## config.mk

```make
export PLATFORM = asap7
export DESIGN_NAME = mem_access_unit
export DESIGN_NICKNAME = d
export VERILOG_FILES = /design/src/rtl/mem_access_pkg.sv /design/src/rtl/mem_region_decode.sv /design/src/rtl/mem_access_unit.sv
export SDC_FILE = /design/constraint.sdc
export NUM_CORES = 1
export LEC_CHECK = 0
export ABC_AREA = 0
export BUFFER_PORTS_ARGS = -buffer_cell BUFx2_ASAP7_75t_R
export CAP_MARGIN = 25
export CORE_MARGIN = 1.2
export CORE_UTILIZATION = 58
export CORNER = BC
export DETAILED_ROUTE_END_ITERATION = 10
export PLACE_DENSITY_LB_ADDON = 0.1
export SLEW_MARGIN = 10
export SYNTH_ARGS = -nofsm -noshare
export SYNTH_HDL_FRONTEND = slang
export SYNTH_SLANG_ARGS = --single-unit
```

## constraint.sdc

```tcl
# times in ps, capacitances in fF
create_clock -name clock -period 356 [get_ports clock]
set_input_delay 35.6 -clock clock [delete_from_list [all_inputs] [get_ports clock]]
set_output_delay 35.6 -clock clock [all_outputs]
set_load 2 [all_outputs]
```

## src/rtl/mem_access_pkg.sv

```systemverilog
// mem_access_pkg: shared types, default depths and helpers for mem_access_unit.
package mem_access_pkg;
  typedef enum logic [1:0] {REG_M1 = 2'b00, REG_M2 = 2'b01, REG_M3 = 2'b10, REG_NONE = 2'b11} region_e;
  typedef enum logic [2:0] {IDLE, ISSUE, M2_SEQ, WAIT, RESP} state_e;
  localparam int M1_DEPTH_DEF = 1038;
  localparam int M2_DEPTH_DEF = 4096;
  localparam int M3_DEPTH_DEF = 3072;
  localparam logic SIZE_BYTE = 1'b0;
  localparam logic SIZE_WORD = 1'b1;
  localparam int LANE_W = 2;
  function automatic logic [7:0] lane_byte(input logic [31:0] w, input logic [LANE_W-1:0] l);
    return w[{l, 3'b000} +: 8];
  endfunction
endpackage

```

## src/rtl/mem_region_decode.sv

```systemverilog
// mem_region_decode: maps a byte address and size to region, bank index, lane and error.
// Without MEM_ACCESS_M2_WORD_EN, M2 word accesses decode as errors.
module mem_region_decode
  import mem_access_pkg::*;
#(
  parameter int M1_DEPTH = M1_DEPTH_DEF,
  parameter int M2_DEPTH = M2_DEPTH_DEF,
  parameter int M3_DEPTH = M3_DEPTH_DEF
) (
  input  logic [15:0]       addr,
  input  logic              size,
  output region_e           region,
  output logic [11:0]       index,
  output logic [LANE_W-1:0] lane,
  output logic              err
);
  logic [13:0] idx_full;
  logic bad_align, bad_depth, bad_size;
  assign region = region_e'(addr[15:14]);
  assign lane = addr[1:0];
  assign idx_full = region == REG_M2 ? addr[13:0] : {2'b00, addr[13:2]};
  assign index = idx_full[11:0];
  assign bad_align = size == SIZE_WORD && addr[1:0] != 2'b00;
  assign bad_depth = region == REG_M1 ? 32'(idx_full) >= M1_DEPTH :
                     region == REG_M2 ? 32'(idx_full) >= M2_DEPTH :
                     region == REG_M3 ? 32'(idx_full) >= M3_DEPTH : 1'b1;
`ifdef MEM_ACCESS_M2_WORD_EN
  assign bad_size = 1'b0;
`else
  assign bad_size = region == REG_M2 && size == SIZE_WORD;
`endif
  assign err = bad_align || bad_depth || bad_size;
endmodule

```

## src/rtl/mem_access_unit.sv

```systemverilog
// mem_access_unit: request front end for the banked M1/M2/M3 data memory.
// Defining MEM_ACCESS_M2_WORD_EN builds the 4-beat M2 word sequencer.
module mem_access_unit
  import mem_access_pkg::*;
#(
  parameter int M1_DEPTH = M1_DEPTH_DEF,
  parameter int M2_DEPTH = M2_DEPTH_DEF,
  parameter int M3_DEPTH = M3_DEPTH_DEF
) (
  input  logic        clock,
  input  logic        reset_n,
  input  logic        req_valid,
  output logic        req_ready,
  input  logic        req_we,
  input  logic        req_size,
  input  logic [15:0] req_addr,
  input  logic [31:0] req_wdata,
  output logic        rsp_valid,
  output logic        rsp_err,
  output logic [31:0] rsp_rdata,
  output logic [10:0] m1_address,
  output logic [31:0] m1_data,
  output logic [3:0]  m1_wren,
  input  logic [31:0] m1_q,
  output logic [11:0] m2_address,
  output logic [7:0]  m2_data,
  output logic        m2_wren,
  input  logic [7:0]  m2_q,
  output logic [11:0] m3_address,
  output logic [31:0] m3_data,
  output logic [3:0]  m3_wren,
  input  logic [31:0] m3_q
);
  state_e state, state_n;
  region_e dec_region, r_region;
  logic [11:0] dec_index;
  logic [LANE_W-1:0] dec_lane, r_lane;
  logic dec_err, r_err, r_we, r_size, accept, seq_go, go;
  logic [3:0] wmask;
  logic [31:0] lane_wdata, lane_q, m2_word, rdata_n;
  mem_region_decode #(.M1_DEPTH(M1_DEPTH), .M2_DEPTH(M2_DEPTH), .M3_DEPTH(M3_DEPTH)) u_dec (
    .addr(req_addr), .size(req_size), .region(dec_region), .index(dec_index), .lane(dec_lane), .err(dec_err)
  );
  assign accept = req_valid && req_ready;
  assign go = accept && !dec_err;
  assign wmask = req_size == SIZE_WORD ? 4'hf : 4'b0001 << dec_lane;
  assign lane_wdata = req_size == SIZE_WORD ? req_wdata : {4{req_wdata[7:0]}};
  assign lane_q = r_region == REG_M3 ? m3_q : m1_q;
  assign rsp_valid = state == RESP;
`ifdef MEM_ACCESS_M2_WORD_EN
  logic [1:0] beat;
  logic [23:0] seq_wdata, m2_acc;
  assign seq_go = go && dec_region == REG_M2 && req_size == SIZE_WORD;
  assign m2_word = {m2_q, m2_acc};
  // m2_acc shifts in bytes 0..2 as they return; byte 3 is still on m2_q at the final capture
  always_ff @(posedge clock or negedge reset_n)
    if (!reset_n) begin
      beat <= 2'd0;
      seq_wdata <= '0;
      m2_acc <= '0;
    end else begin
      beat <= state == M2_SEQ ? beat + 2'd1 : 2'd0;
      seq_wdata <= accept ? req_wdata[31:8] : state == M2_SEQ ? seq_wdata >> 8 : seq_wdata;
      m2_acc <= state == M2_SEQ && beat != 2'd0 ? {m2_q, m2_acc[23:8]} : m2_acc;
    end
`else
  assign seq_go = 1'b0;
  assign m2_word = {24'd0, m2_q};
`endif
  assign rdata_n = r_err || r_we ? '0 :
                   r_size == SIZE_WORD ? (r_region == REG_M2 ? m2_word : lane_q) :
                   {24'd0, r_region == REG_M2 ? m2_q : lane_byte(lane_q, r_lane)};
  // Errors spend one no-access cycle in ISSUE so every response leaves at least one edge after acceptance
  always_comb begin
    state_n = state;
    case (state)
      IDLE:   state_n = accept ? (seq_go ? M2_SEQ : ISSUE) : IDLE;
      ISSUE:  state_n = r_we || r_err ? RESP : WAIT;
`ifdef MEM_ACCESS_M2_WORD_EN
      M2_SEQ: state_n = beat == 2'd3 ? (r_we ? RESP : WAIT) : M2_SEQ;
`endif
      WAIT:   state_n = RESP;
      default: state_n = IDLE;
    endcase
  end
  always_ff @(posedge clock or negedge reset_n)
    if (!reset_n) begin
      state <= IDLE;
      req_ready <= 1'b0;
      rsp_err <= 1'b0;
      rsp_rdata <= '0;
      r_region <= REG_M1;
      r_lane <= '0;
      r_err <= 1'b0;
      r_we <= 1'b0;
      r_size <= 1'b0;
      m1_address <= '0;
      m1_data <= '0;
      m1_wren <= '0;
      m2_address <= '0;
      m2_data <= '0;
      m2_wren <= 1'b0;
      m3_address <= '0;
      m3_data <= '0;
      m3_wren <= '0;
    end else begin
      state <= state_n;
      req_ready <= state_n == IDLE;
      rsp_err <= state_n == RESP && r_err;
      rsp_rdata <= state_n == RESP ? rdata_n : '0;
      m1_wren <= '0;
      m2_wren <= 1'b0;
      m3_wren <= '0;
      if (accept) begin
        r_region <= dec_region;
        r_lane <= dec_lane;
        r_err <= dec_err;
        r_we <= req_we;
        r_size <= req_size;
      end
      if (go && dec_region == REG_M1) begin
        m1_address <= dec_index[10:0];
        m1_data <= lane_wdata;
        m1_wren <= req_we ? wmask : '0;
      end
      if (go && dec_region == REG_M2) begin
        m2_address <= dec_index;
        m2_data <= req_wdata[7:0];
        m2_wren <= req_we;
      end
      if (go && dec_region == REG_M3) begin
        m3_address <= dec_index;
        m3_data <= lane_wdata;
        m3_wren <= req_we ? wmask : '0;
      end
`ifdef MEM_ACCESS_M2_WORD_EN
      if (state == M2_SEQ && beat != 2'd3) begin
        m2_address <= m2_address + 12'd1;
        m2_data <= seq_wdata[7:0];
        m2_wren <= r_we;
      end
`endif
    end
endmodule

```

After elaboration in Yosys (flattened, before gate mapping)
Cells that the tools add are included.
{ "word_totals": {"out_inout_bits": 151, "elab_cells": 66, "register_bits": 160, "input_bits": 125} }
{ "op_classes": {"shifts": 2, "n_lt_le_gt_ge": 3, "eq_ne": 8, "muxes": 19, "reduce_logical": 16} }
{ "ops": {"columns": ["op", "count"], "rows": [
  ["2-to-1 mux 32 bit", 6],
  ["indexed part select 32 x 6 -> 8 bit", 1],
  ["2-to-1 mux 4 bit", 4],
  ["greater-or-equal comparator 14 x 11 -> 1 bit, second input constant", 1],
  ["greater-or-equal comparator 14 x 12 -> 1 bit, second input constant", 1],
  ["greater-or-equal comparator 14 x 13 -> 1 bit, second input constant", 1],
  ["2-to-1 mux 14 bit", 1],
  ["one-hot mux 3 bit (3 select lines)", 1],
  ["logical AND 1 bit", 8],
  ["2-to-1 mux 8 bit", 1],
  ["== test 3 bit, second input constant", 2],
  ["zero test 3 bit", 2],
  ["2-to-1 mux 1 bit", 5],
  ["== test 2 x 1 -> 1 bit, second input constant", 2],
  ["== test 2 bit, second input constant", 2],
  ["<< shifter 1 x 2 -> 4 bit, first input constant", 1],
  ["== test 3 x 1 -> 1 bit, second input constant", 1],
  ["== test 3 x 2 -> 1 bit, second input constant", 1],
  ["logical OR 1 bit", 3],
  ["2-to-1 mux 3 bit", 1],
  ["zero test 2 bit", 1],
  ["nonzero test 2 bit", 1],
  ["zero test 1 bit", 1]
]} }

Logic depth before layout (Yosys ltp)
Gate-level depths: netlist of run 1.
{ "logic_depth": {"ltp_word": 12, "ltp_mapped": 9} }

Hierarchy
Synthesis of run 1 repeated with hierarchy kept, for this count alone.
{ "unflattened": {"hier_cells": 868, "area_unflattened_um2": 119.221} }
{ "by_module_without_submodules": {"columns": ["mod", "area_each_um2", "cells_each", "n_inst"], "rows": [
  ["mem_access_unit", 114.380, 815, 1],
  ["mem_region_decode", 4.841, 53, 1]
]} }

Worst setup path after synthesis of run 1
No wires, ideal clock.
{ "synth_path": {"kind": "input to register", "from": "in req_addr[1]", "to": "reg m1_address[0]", "path_buffers": 3, "path_stages": 9, "arrival_time_ps": 193.7, "slack_ps": 147.7, "path_cell_list": "BUFx6f OA21x2 OR3x1 OA21x2 AO211x2 NOR2x2 BUFx6f BUFx6f OA21x2"} }
{ "synth_between": {"elab_chain_cells": 10, "word_cells_on_any_way": 14} }
{ "synth_lines": {"columns": ["item", "line", "rtl"], "rows": [
  ["from (decl)", "mem_access_unit.sv:16", "input logic [15:0] req_addr,"],
  ["2-to-1 mux 14 bit", "mem_region_decode.sv:21", "assign idx_full = region == REG_M2 ? addr[13:0] : {2'b00, addr[13:2]};"],
  ["greater-or-equal comparator 14 x 12 -> 1 bit", "mem_region_decode.sv:26", "region == REG_M3 ? 32'(idx_full) >= M3_DEPTH : 1'b1;"],
  ["2-to-1 mux 1 bit", "mem_region_decode.sv:26", null],
  ["2-to-1 mux 1 bit", "mem_region_decode.sv:25", "region == REG_M2 ? 32'(idx_full) >= M2_DEPTH :"],
  ["2-to-1 mux 1 bit", "mem_region_decode.sv:24", "assign bad_depth = region == REG_M1 ? 32'(idx_full) >= M1_DEPTH :"],
  ["logical OR 1 bit (*) (2 in series)", "mem_region_decode.sv:32", "assign err = bad_align || bad_depth || bad_size;"],
  ["zero test 1 bit (*)", "mem_access_unit.sv:45", "assign go = accept && !dec_err;"],
  ["logical AND 1 bit (*)", "mem_access_unit.sv:45", null],
  ["logical AND 1 bit (*)", "mem_access_unit.sv:121", "if (go && dec_region == REG_M1) begin"],
  ["to (signal assigned)", "mem_access_unit.sv:122", "m1_address <= dec_index[10:0];"],
  ["to (decl)", "mem_access_unit.sv:21", "output logic [10:0] m1_address,"]
]} }
Every way passes the cells marked *; elsewhere a longest branch is shown, timed or not.
A chain may end at the register's enable or synchronous reset.

Worst setup path after layout of run 1
{ "layout_path": {"from": "reg req_ready", "to": "reg m1_data[9]"} }
{ "layout_between": {"elab_chain_cells": 3} }
{ "layout_lines": {"columns": ["item", "line", "rtl"], "rows": [
  ["from (decl)", "mem_access_unit.sv:13", "output logic req_ready,"],
  ["from (signal assigned)", "mem_access_unit.sv:89", "req_ready <= 1'b0;"],
  ["from (signal assigned)", "mem_access_unit.sv:108", "req_ready <= state_n == IDLE;"],
  ["logical AND 1 bit", "mem_access_unit.sv:44", "assign accept = req_valid && req_ready;"],
  ["logical AND 1 bit", "mem_access_unit.sv:45", null],
  ["logical AND 1 bit", "mem_access_unit.sv:121", null],
  ["to (signal assigned)", "mem_access_unit.sv:123", "m1_data <= lane_wdata;"],
  ["to (decl)", "mem_access_unit.sv:22", "output logic [31:0] m1_data,"]
]} }
No other way between the ends.

==> flow_metrics.py, run 1 <==
metrics = {
    "routing": {
        "dr.pass1.iters": 4,
        "vias_per_cell": 7.071,
        "final_antenna_net_count": 0,
        "dr.first_iter.drc_count": 278,
        "num_vias": 10330,
        "route.detailed.drc": 0,
        "routed_wl_um": 3210,
        "post_drt_wl_per_cell_um": 2.197,
    },
    "floorplan": {
        "die_area_sq_um": 281.5,
        "core-area_sq_um": 200.9,
        "fp.dieH_um": 16.78,
        "pin_count": 276,
        "die_w_um": 16.78,
        "initial_core_util_pct": 59.68,
        "rows": 52,
    },
    "pwr": {
        "p_sw_share_pct": 36.55,
        "pwr-share-seq_pct": 33.9,
        "power_w": 0.003051,
        "p_leak_nw": 77.58,
        "p_sw_w": 0.001115,
        "power.density_nw_per_um2": 19460,
        "p_int_w": 0.001936,
        "p_clk_share_pct": 20.7,
        "combPwrFrac_pct": 45.4,
        "ir_worst_vdd_mv": 6.437,
    },
    "timing": {
        "tns_ps": 0,
        "fmax_ghz": 3.414,
        "layout_setup_ws_ps": 63.06,
        "min_period_ps": 292.9,
        "slew_headroom_pct": 47.73,
        "rsz0062_at_grt": "no",
        "slew_viol_final": 0,
        "hold_viol": 0,
        "finalCritPeriodShare_pct": 82.29,
        "finClkSkew_ps": 5.170,
        "tightest_slew_ps": 167.3,
        "finalSetupViolCount": 0,
    },
    "synthesis": {
        "synth_seq_cells": 160,
        "yosys.area.top_type": "DFFASRHQNx1",
        "ys.warnings.count": 1,
        "synthAdderAreaFrac_pct": 0,
        "synth_cell_types": 29,
        "async_flop_share_pct": 100.0,
        "synth_xor_xnor_area_share_pct": 0,
        "syn_area_sq_um": 119.9,
        "synthCells": 885,
        "synth_compound_area_share_pct": 22.18,
        "synth_top_area_share_pct": 50.58,
        "ys_seq_area_share_pct": 50.58,
        "ys.flop_type": "DFFASRHQNx1",
        "avgSynthCellArea_sq_um": 0.1355,
        "yosys.area_share.simple_pct": 17.24,
        "synth_common_cells": "163 x INVx1, 160 x DFFASRHQNx1, 131 x OA21x2, 98 x AO21x1, 78 x OR3x1",
        "synth_comb_area_leader": "compound AO/OA/AOI/OAI gates",
        "synthTopCellsByArea": "DFFASRHQNx1 51%, OA21x2 11%, AO21x1 7.1%",
        "synth_most_common_cell": "INVx1",
    },
    "clock_network": {
        "cts_buffers": 17,
        "cts_tree": "done",
        "cts_max_level": 4,
        "cts_root_buffer": "BUFx4",
        "cts_max_path_buffers": 2,
        "clkTransAtPathRegs_ps": 14,
        "cts.sinks": 160,
        "clk_latency_ps": 63,
        "cts_resized": 0,
    },
    "cells_and_area": {
        "layout-drive-gt1-share_pct": 44.80,
        "nNetsFinal": 1469,
        "finalInstanceArea_sq_um": 156.8,
        "multi_input_area_sq_um": 47.27,
        "area.growth.synth_to_final_pct": 30.74,
        "fillers": 1045,
        "final_cells": 1461,
        "n_antenna_cell": 0,
        "regArea_sq_um": 60.65,
    },
    "placement": {
        "preCtsSetupSlack_ps": 80.64,
        "dpl-instance-area_sq_um": 146.5,
        "port_buffers": 275,
        "dp_hpwl_um": 2311,
        "place_congestion": 0.5771,
        "dp.cells": 1377,
    },
    "global_routing": {
        "grtUsageTotal_pct": 13.49,
        "grt_max_degree": 68,
        "overflow": 0,
        "grt_pass1_vias": 9100,
        "grt_pass1_wl_um": 4842,
    },
    "setup_path": {
        "path_max_fanout": 47,
        "worst-setup-path-type": "reg -> reg",
        "arrival_ps": 339,
        "cp.required_ps": 402,
        "critPathCaptureType": "flip-flop",
        "worstSetupStartpointType": "flip-flop",
    },
    "hold_path": {
        "hp-class": "in -> reg",
    },
    "outcome": {
        "status": "finished, final reports clean",
    },
    "flow_run": {
        "maxCapViolCount": 0,
    },
}
==> repair_timing <==
item | CTS | global route
hold buffers | 39 | 12
hold endpoints to repair | 34 | 20
setup buffers | 0 | 0
==> registers in the layout (all words and copies together), names as in the netlist, 2 cells and up <==
name        cells
m1_data        32
m3_data        32
rsp_rdata      32
m2_address     12
m3_address     12
m1_address     11
m2_data         8
m1_wren         4
m3_wren         4
state           3
r_lane          2
r_region        2
==> per-layer routing <==
layer,GRT usage [%],routed length [um]
M5,4.657,175
M2,31.31,1001
M3,26.17,1514
M7,0,0
M4,4.491,519
M6,0,0
==> power groups by stage <==
stage                     sequential, W  combinational (W)  clock, W
final                           0.00103            0.00139  0.000631
after global routing            0.00104            0.00144  0.000655
after CTS                       0.00104            0.00138  0.000631
after detailed placement        0.00105            0.00137         0
after global placement          0.00104            0.00136         0
after floorplan                 0.00103           0.000979         0
==> through the flow <==
stage	hold slack (ps)	util, %
floorplan	18.70	-
global placement	47.53	72.91
detailed placement	47.60	72.91
CTS	0.06858	77.43
global route	0.08064	78.03
finish	2.363	78.03
==> placed cells by master, fill, tap and decap left out, types with 14 or more instances in the layout <==
cell,synthesis,final
BUFx3,1,14
OA211x2,18,18
OA21x2,131,131
AND3x1,55,55
OR3x1,78,78
OR2x2,34,34
AO21x1,98,98
TIEHIx1,1,160
BUFx10,0,16
BUFx2,54,325
INVx1,163,163
AND2x2,47,47
DFFASRHQNx1,160,160
==> layout make-up <==
cell class	count	share of cell area (%)
flip-flops and latches	160	38.69
clock buffers	19	2.409
repair buffers	341	16.19
multi-input cells	500	30.15
tie cells	160	4.464
clock inverters	13	1.572
inverters	164	4.585
well taps	104	1.935
==> worst max-delay path: stages (launching register included) <==
cell and delay [ps]:
DFFASRHQNx1 54, OR5x1 64, OA21x2 27, AO211x2 21, NOR2x2 47, OA21x2 33
==> cell families (layout without fill, tap and decap cells) <==
logic type,Yosys count,in the layout
AO/OA/AOI/OAI,267,267
buffers and inverters,224,537
flip-flops,160,160
other,1,160
AND/OR/NAND/NOR,233,233
==> final timing paths <==
path	startpoint	endpoint	slack (ps)	cells after the start
max	req_ready$_DFF_PN0_	m1_data[9]$_DFFE_PN0P_	63	5
min	m1_q[16]	rsp_rdata[16]$_DFF_PN0_	2	3
max reg2reg	req_ready$_DFF_PN0_	m1_data[9]$_DFFE_PN0P_	63	5
min reg2reg	m3_data[0]$_DFFE_PN0P_	m3_data[0]$_DFFE_PN0P_	48	2
max in group asynchronous	reset_n	m2_data[1]$_DFFE_PN0P_	282	5
min in group asynchronous	reset_n	m3_wren[1]$_DFF_PN0_	5	4
No activity file was read; power rests on OpenSTA's default activity.
==> run 2: changes to the inputs <==
Settings changed: CORE_UTILIZATION 58 to 48.
Clock period 356 ps to 265 ps, I/O delays scaled along.
==> flow_metrics.py, run 2 (synthesis gave the netlist of run 1 again) <==
metrics = {
    "cells_and_area": {
        "nNetsFinal": 1532,
        "n_antenna_cell": 0,
        "layout-drive-gt1-share_pct": 47.25,
        "reg_top3": "m1_data x32, m3_data x32, rsp_rdata x32",
        "fillers": 1365,
        "final_cell_mix": "381 x BUFx2, 163 x INVx1, 160 x DFFASRHQNx1, 160 x TIEHIx1, 131 x OA21x2",
        "layout_commonest_cell": "BUFx2",
        "area.growth.synth_to_final_pct": 35.31,
    },
    "pwr": {
        "power.density_nw_per_um2": 25680,
        "power_w": 0.004167,
        "ir_worst_vdd_mv": 10.54,
        "p_leak_nw": 81.10,
    },
    "setup_path": {
        "r2r_start": "req_ready$_DFF_PN0_",
        "path_max_fanout": 42,
        "worstSetupStartpointType": "flip-flop",
        "rr_worst_depth": 6,
        "crit_family": "simple AND/OR/NAND/NOR gates",
        "cp_cell_sequence": "OR5x1 -> OA21x2 -> AO211x2 -> BUFx3 -> OR3x1 -> OA21x2",
        "path_buf_inv": 1,
        "worstReg2RegEnd": "m1_data[11]$_DFFE_PN0P_",
        "r2r_slack_ps": 27,
        "cp.required_ps": 322,
        "critPathCaptureType": "flip-flop",
        "arrival_ps": 295,
        "worst-setup-path-type": "reg -> reg",
        "slowest_delay_ps": 56,
        "crit_top_cell": "OA21x2",
        "critical_path.slowest_cell": "DFFASRHQNx1",
    },
    "timing": {
        "slew_viol_final": 0,
        "finClkSkew_ps": 4.763,
        "tns_ps": 0,
        "finalCritPeriodShare_pct": 89.78,
        "fmax_ghz": 4.203,
        "tightest_slew_ps": 130.1,
        "min_period_ps": 237.9,
        "hold_viol": 0,
        "finalSetupViolCount": 0,
        "slew_headroom_pct": 59.34,
        "rsz0062_at_grt": "no",
    },
    "floorplan": {
        "rows": 57,
        "fp.dieH_um": 18.21,
        "initial_core_util_pct": 49.58,
        "pin_count": 276,
        "die_area_sq_um": 331.4,
        "core-area_sq_um": 241.8,
        "die_w_um": 18.21,
    },
    "hold_path": {
        "hp-class": "in -> reg",
        "min_from": "req_we",
        "min_to": "m1_wren[0]$_DFF_PN0_",
        "hold_depth": 4,
    },
    "clock_network": {
        "cts_buffers": 17,
        "clk_latency_ps": 64,
        "cts_max_level": 4,
        "cts_setup_buffers": 0,
        "cts.sinks": 160,
        "clkTransAtPathRegs_ps": 16,
        "cts_root_buffer": "BUFx4",
        "cts_max_path_buffers": 2,
        "cts_tree": "done",
    },
    "placement": {
        "place_congestion": 0.5422,
        "dp_hpwl_um": 2413,
        "port_buffers": 275,
    },
    "routing": {
        "wl_m3_um": 1600,
        "vias_per_cell": 6.791,
        "final_antenna_net_count": 0,
        "routed_wl_um": 3349,
        "route.detailed.drc": 0,
        "wl_m4_um": 457,
        "wl_m2_um": 1137,
        "post_drt_wl_per_cell_um": 2.183,
        "num_vias": 10420,
        "dr.pass1.iters": 4,
        "dr.first_iter.drc_count": 231,
    },
    "global_routing": {
        "grtUsageTotal_pct": 12.03,
        "grt_util_m3_pct": 23.98,
        "grt_pass1_vias": 9369,
        "m2_usage_pct": 27.84,
        "grt_util_m4_pct": 3.588,
        "grt_pass1_wl_um": 5016,
        "overflow": 0,
        "grt_max_degree": 50,
        "top_usage_layer": "M2",
    },
    "flow_run": {
        "maxCapViolCount": 0,
    },
    "outcome": {
        "status": "finished, final reports clean",
    },
}
-- run 2: cell count changes in the layout (fill, tap and decap cells not counted), sizes merged --
cell,change
BUF,+63
CKINVDC,+2
INV,-2
-- run 2: report_power, final --
| part | leakage [nW] | switching [W] | internal [W] |
|---|---|---|---|
| registers | 17.9 | 0.000126 | 0.00126 |
| clock network | 4.89 | 0.000428 | 0.000445 |
| logic | 58.3 | 0.000973 | 0.000930 |
| total | 81.1 | 0.00153 | 0.00264 |
-- run 2: routing by layer --
layer / vias to the layer above / share of wire [%]
M7: - / 0
M6: 0 / 0
M5: 0 / 4.6
M4: 170 / 14
M3: 884 / 48
M2: 5584 / 34
M1: 3779 / -
-- run 2: area by class of cell --
cell class / count / area (sq um) / share of cell area [%]
inverter: 164 / 7.188 / 4.430
sequential: 160 / 60.65 / 37.38
clock buffer: 19 / 3.776 / 2.327
tap: 114 / 3.324 / 2.049
tie: 160 / 6.998 / 4.313
multi-input combinational: 500 / 47.27 / 29.13
timing repair buffer: 404 / 30.08 / 18.54
clock inverter: 13 / 2.960 / 1.824
-- run 2: how the worst max path moves through the flow --
stage,start,slack (ps),endpoint,depth (start not counted)
floorplan,req_ready$_DFF_PN0_,58,m1_address[0]$_DFFE_PN0P_,7
global placement,req_addr[15],24,m1_data[6]$_DFFE_PN0P_,8
detailed placement,req_addr[15],23,m1_data[0]$_DFFE_PN0P_,8
CTS,req_ready$_DFF_PN0_,36,m1_data[23]$_DFFE_PN0P_,6
global route,req_ready$_DFF_PN0_,25,m1_data[23]$_DFFE_PN0P_,6
finish,req_ready$_DFF_PN0_,27,m1_data[11]$_DFFE_PN0P_,6
-- run 2: metrics by stage --
stage          utilization (%)  setup WS [ps]  hold slack, ps  cell area, sq um  instances
3_5_place_dp             61.08          22.70           40.30             147.7       1395
6_report                 67.09          27.09           1.404             162.2       1534
2_1_floorplan                -          58.15           9.597             126.9       1044
5_1_grt                  67.09          24.74         -0.2772             162.2       1534
3_3_place_gp             61.08          24.24           39.19             147.7       1395
4_1_cts                  66.70          35.64          0.1919             161.3       1521
-- run 2: tightest hold or removal path, stage by stage --
cell	delay, ps
BUFx2	11
BUFx2	15
OA21x2	13
AND2x2	13
-- run 2: repair_timing --
action,in CTS,in global routing
endpoints found under the hold margin,120,13
gates resized for setup,0,0
hold buffers,94,13
==> run 3: changes to the inputs <==
Settings changed: ABC_CLOCK_PERIOD_IN_PS from default to 265, MAX_ROUTING_LAYER from default to M5, RECOVER_POWER from default to 25.
==> flow_metrics.py, run 3 (synthesis gave the netlist of run 1 again) <==
metrics = {
    "hold_path": {
        "hold_depth": 4,
        "hp-class": "in -> reg",
        "min_from": "req_wdata[18]",
    },
    "timing": {
        "min_period_ps": 236.9,
        "slew_headroom_pct": 44.02,
        "finClkSkew_ps": 4.261,
        "whs_ps": 2.170,
        "finalSetupViolCount": 0,
        "finalCritPeriodShare_pct": 89.39,
        "rsz0062_at_grt": "no",
        "tightest_slew_ps": 179.1,
        "fmax_ghz": 4.221,
        "hold_viol": 0,
        "slew_viol_final": 0,
        "tns_ps": 0,
    },
    "cells_and_area": {
        "area.growth.synth_to_final_pct": 33.71,
        "finalInstanceArea_sq_um": 160.3,
        "layout_commonest_cell": "BUFx2",
        "final_cell_mix": "369 x BUFx2, 163 x INVx1, 160 x DFFASRHQNx1, 160 x TIEHIx1, 131 x OA21x2",
        "layout-drive-gt1-share_pct": 46.58,
        "n_antenna_cell": 0,
        "reg_top3": "m1_data x32, m3_data x32, rsp_rdata x32",
        "nNetsFinal": 1514,
    },
    "clock_network": {
        "cts_tree": "done",
        "clkTransAtPathRegs_ps": 15,
        "clk_latency_ps": 63,
        "cts_buffers": 17,
        "cts_max_level": 4,
        "cts_resized": 0,
        "cts_max_path_buffers": 2,
        "cts_root_buffer": "BUFx4",
        "cts.sinks": 160,
    },
    "pwr": {
        "ir_worst_vdd_mv": 9.279,
        "power.density_nw_per_um2": 25650,
        "p_leak_nw": 79.67,
    },
    "global_routing": {
        "grt_pass1_wl_um": 4977,
        "overflow": 0,
        "grt_pass1_vias": 9309,
        "grtUsageTotal_pct": 15.56,
        "grt_max_degree": 50,
    },
    "routing": {
        "num_vias": 10250,
        "routed_wl_um": 3318,
        "dr.first_iter.drc_count": 242,
        "vias_per_cell": 6.762,
        "final_antenna_net_count": 0,
        "post_drt_wl_per_cell_um": 2.189,
        "route.detailed.drc": 0,
        "dr.pass1.iters": 4,
    },
    "placement": {
        "place_congestion": 0.5919,
        "dp_hpwl_um": 2408,
        "port_buffers": 275,
        "dpl-instance-area_sq_um": 147.6,
    },
    "floorplan": {
        "initial_core_util_pct": 49.58,
        "rows": 57,
        "core-area_sq_um": 241.8,
        "fp.dieH_um": 18.21,
        "pin_count": 276,
        "die_w_um": 18.21,
        "die_area_sq_um": 331.4,
    },
    "outcome": {
        "status": "finished, final reports clean",
    },
    "setup_path": {
        "cp.required_ps": 322,
        "critPathLaunch": "req_ready$_DFF_PN0_",
        "path_max_fanout": 42,
        "worst-setup-path-type": "reg -> reg",
        "rr_worst_depth": 6,
        "critPathCaptureType": "flip-flop",
        "arrival_ps": 294,
        "worstSetupStartpointType": "flip-flop",
        "r2r_start": "req_ready$_DFF_PN0_",
    },
    "flow_run": {
        "maxCapViolCount": 0,
    },
}
run 3: metal layers:
layer | vias up | GRT usage (%) | wire length (um)
M6 | 0 | - | 0
M4 | 172 | 3.445 | 431
M7 | - | - | 0
M5 | 0 | 3.715 | 173
M2 | 5475 | 28.72 | 1173
M1 | 3743 | - | -
M3 | 861 | 22.95 | 1540
run 3: layout make-up:
cell class | count | area, sq um
tie | 160 | 6.998
sequential | 160 | 60.65
timing repair buffer | 386 | 28.58
inverter | 164 | 7.188
clock buffer | 19 | 3.616
fill | 1362 | 81.52
clock inverter | 13 | 2.697
tap | 114 | 3.324
multi-input combinational | 500 | 47.27
run 3: path summary, 6_finish.rpt:
path	to	slack, ps
setup / recovery	m1_data[14]$_DFFE_PN0P_	28
hold / removal	m3_data[18]$_DFFE_PN0P_	2
setup reg to reg	m1_data[14]$_DFFE_PN0P_	28
hold reg to reg	m2_data[4]$_DFFE_PN0P_	48
max in group asynchronous	m3_data[27]$_DFFE_PN0P_	175
min in group asynchronous	m3_wren[2]$_DFF_PN0_	29
run 3: what timing repair did:
action                                 CTS  global route
hold buffers                            88             2
setup buffers                            0             0
endpoints found under the hold margin  118             3
run 3: worst max-delay path, stage by stage, from the launching register on:
cell and delay [ps]:
DFFASRHQNx1 56, OR5x1 40, OA21x2 18, AO211x2 21, BUFx3 35, OR3x1 34
OA21x2 13
run 3: stage by stage:
step | setup slack (ps) | utilization, % | cells | power, W
3_5_place_dp | 22.31 | 61.04 | 1394 | 0.003257
4_1_cts | 35.08 | 66.30 | 1514 | 0.004121
3_3_place_gp | 24.76 | 61.04 | 1394 | 0.003247
2_1_floorplan | 58.15 | - | 1044 | 0.002704
5_1_grt | 24.26 | 66.29 | 1516 | 0.004247
6_report | 28.11 | 66.29 | 1516 | 0.004112
run 3: where the power goes:
part | internal (W) | switching, W
logic | 0.000918 | 0.000971
clock network | 0.000420 | 0.000415
registers | 0.00127 | 0.000123
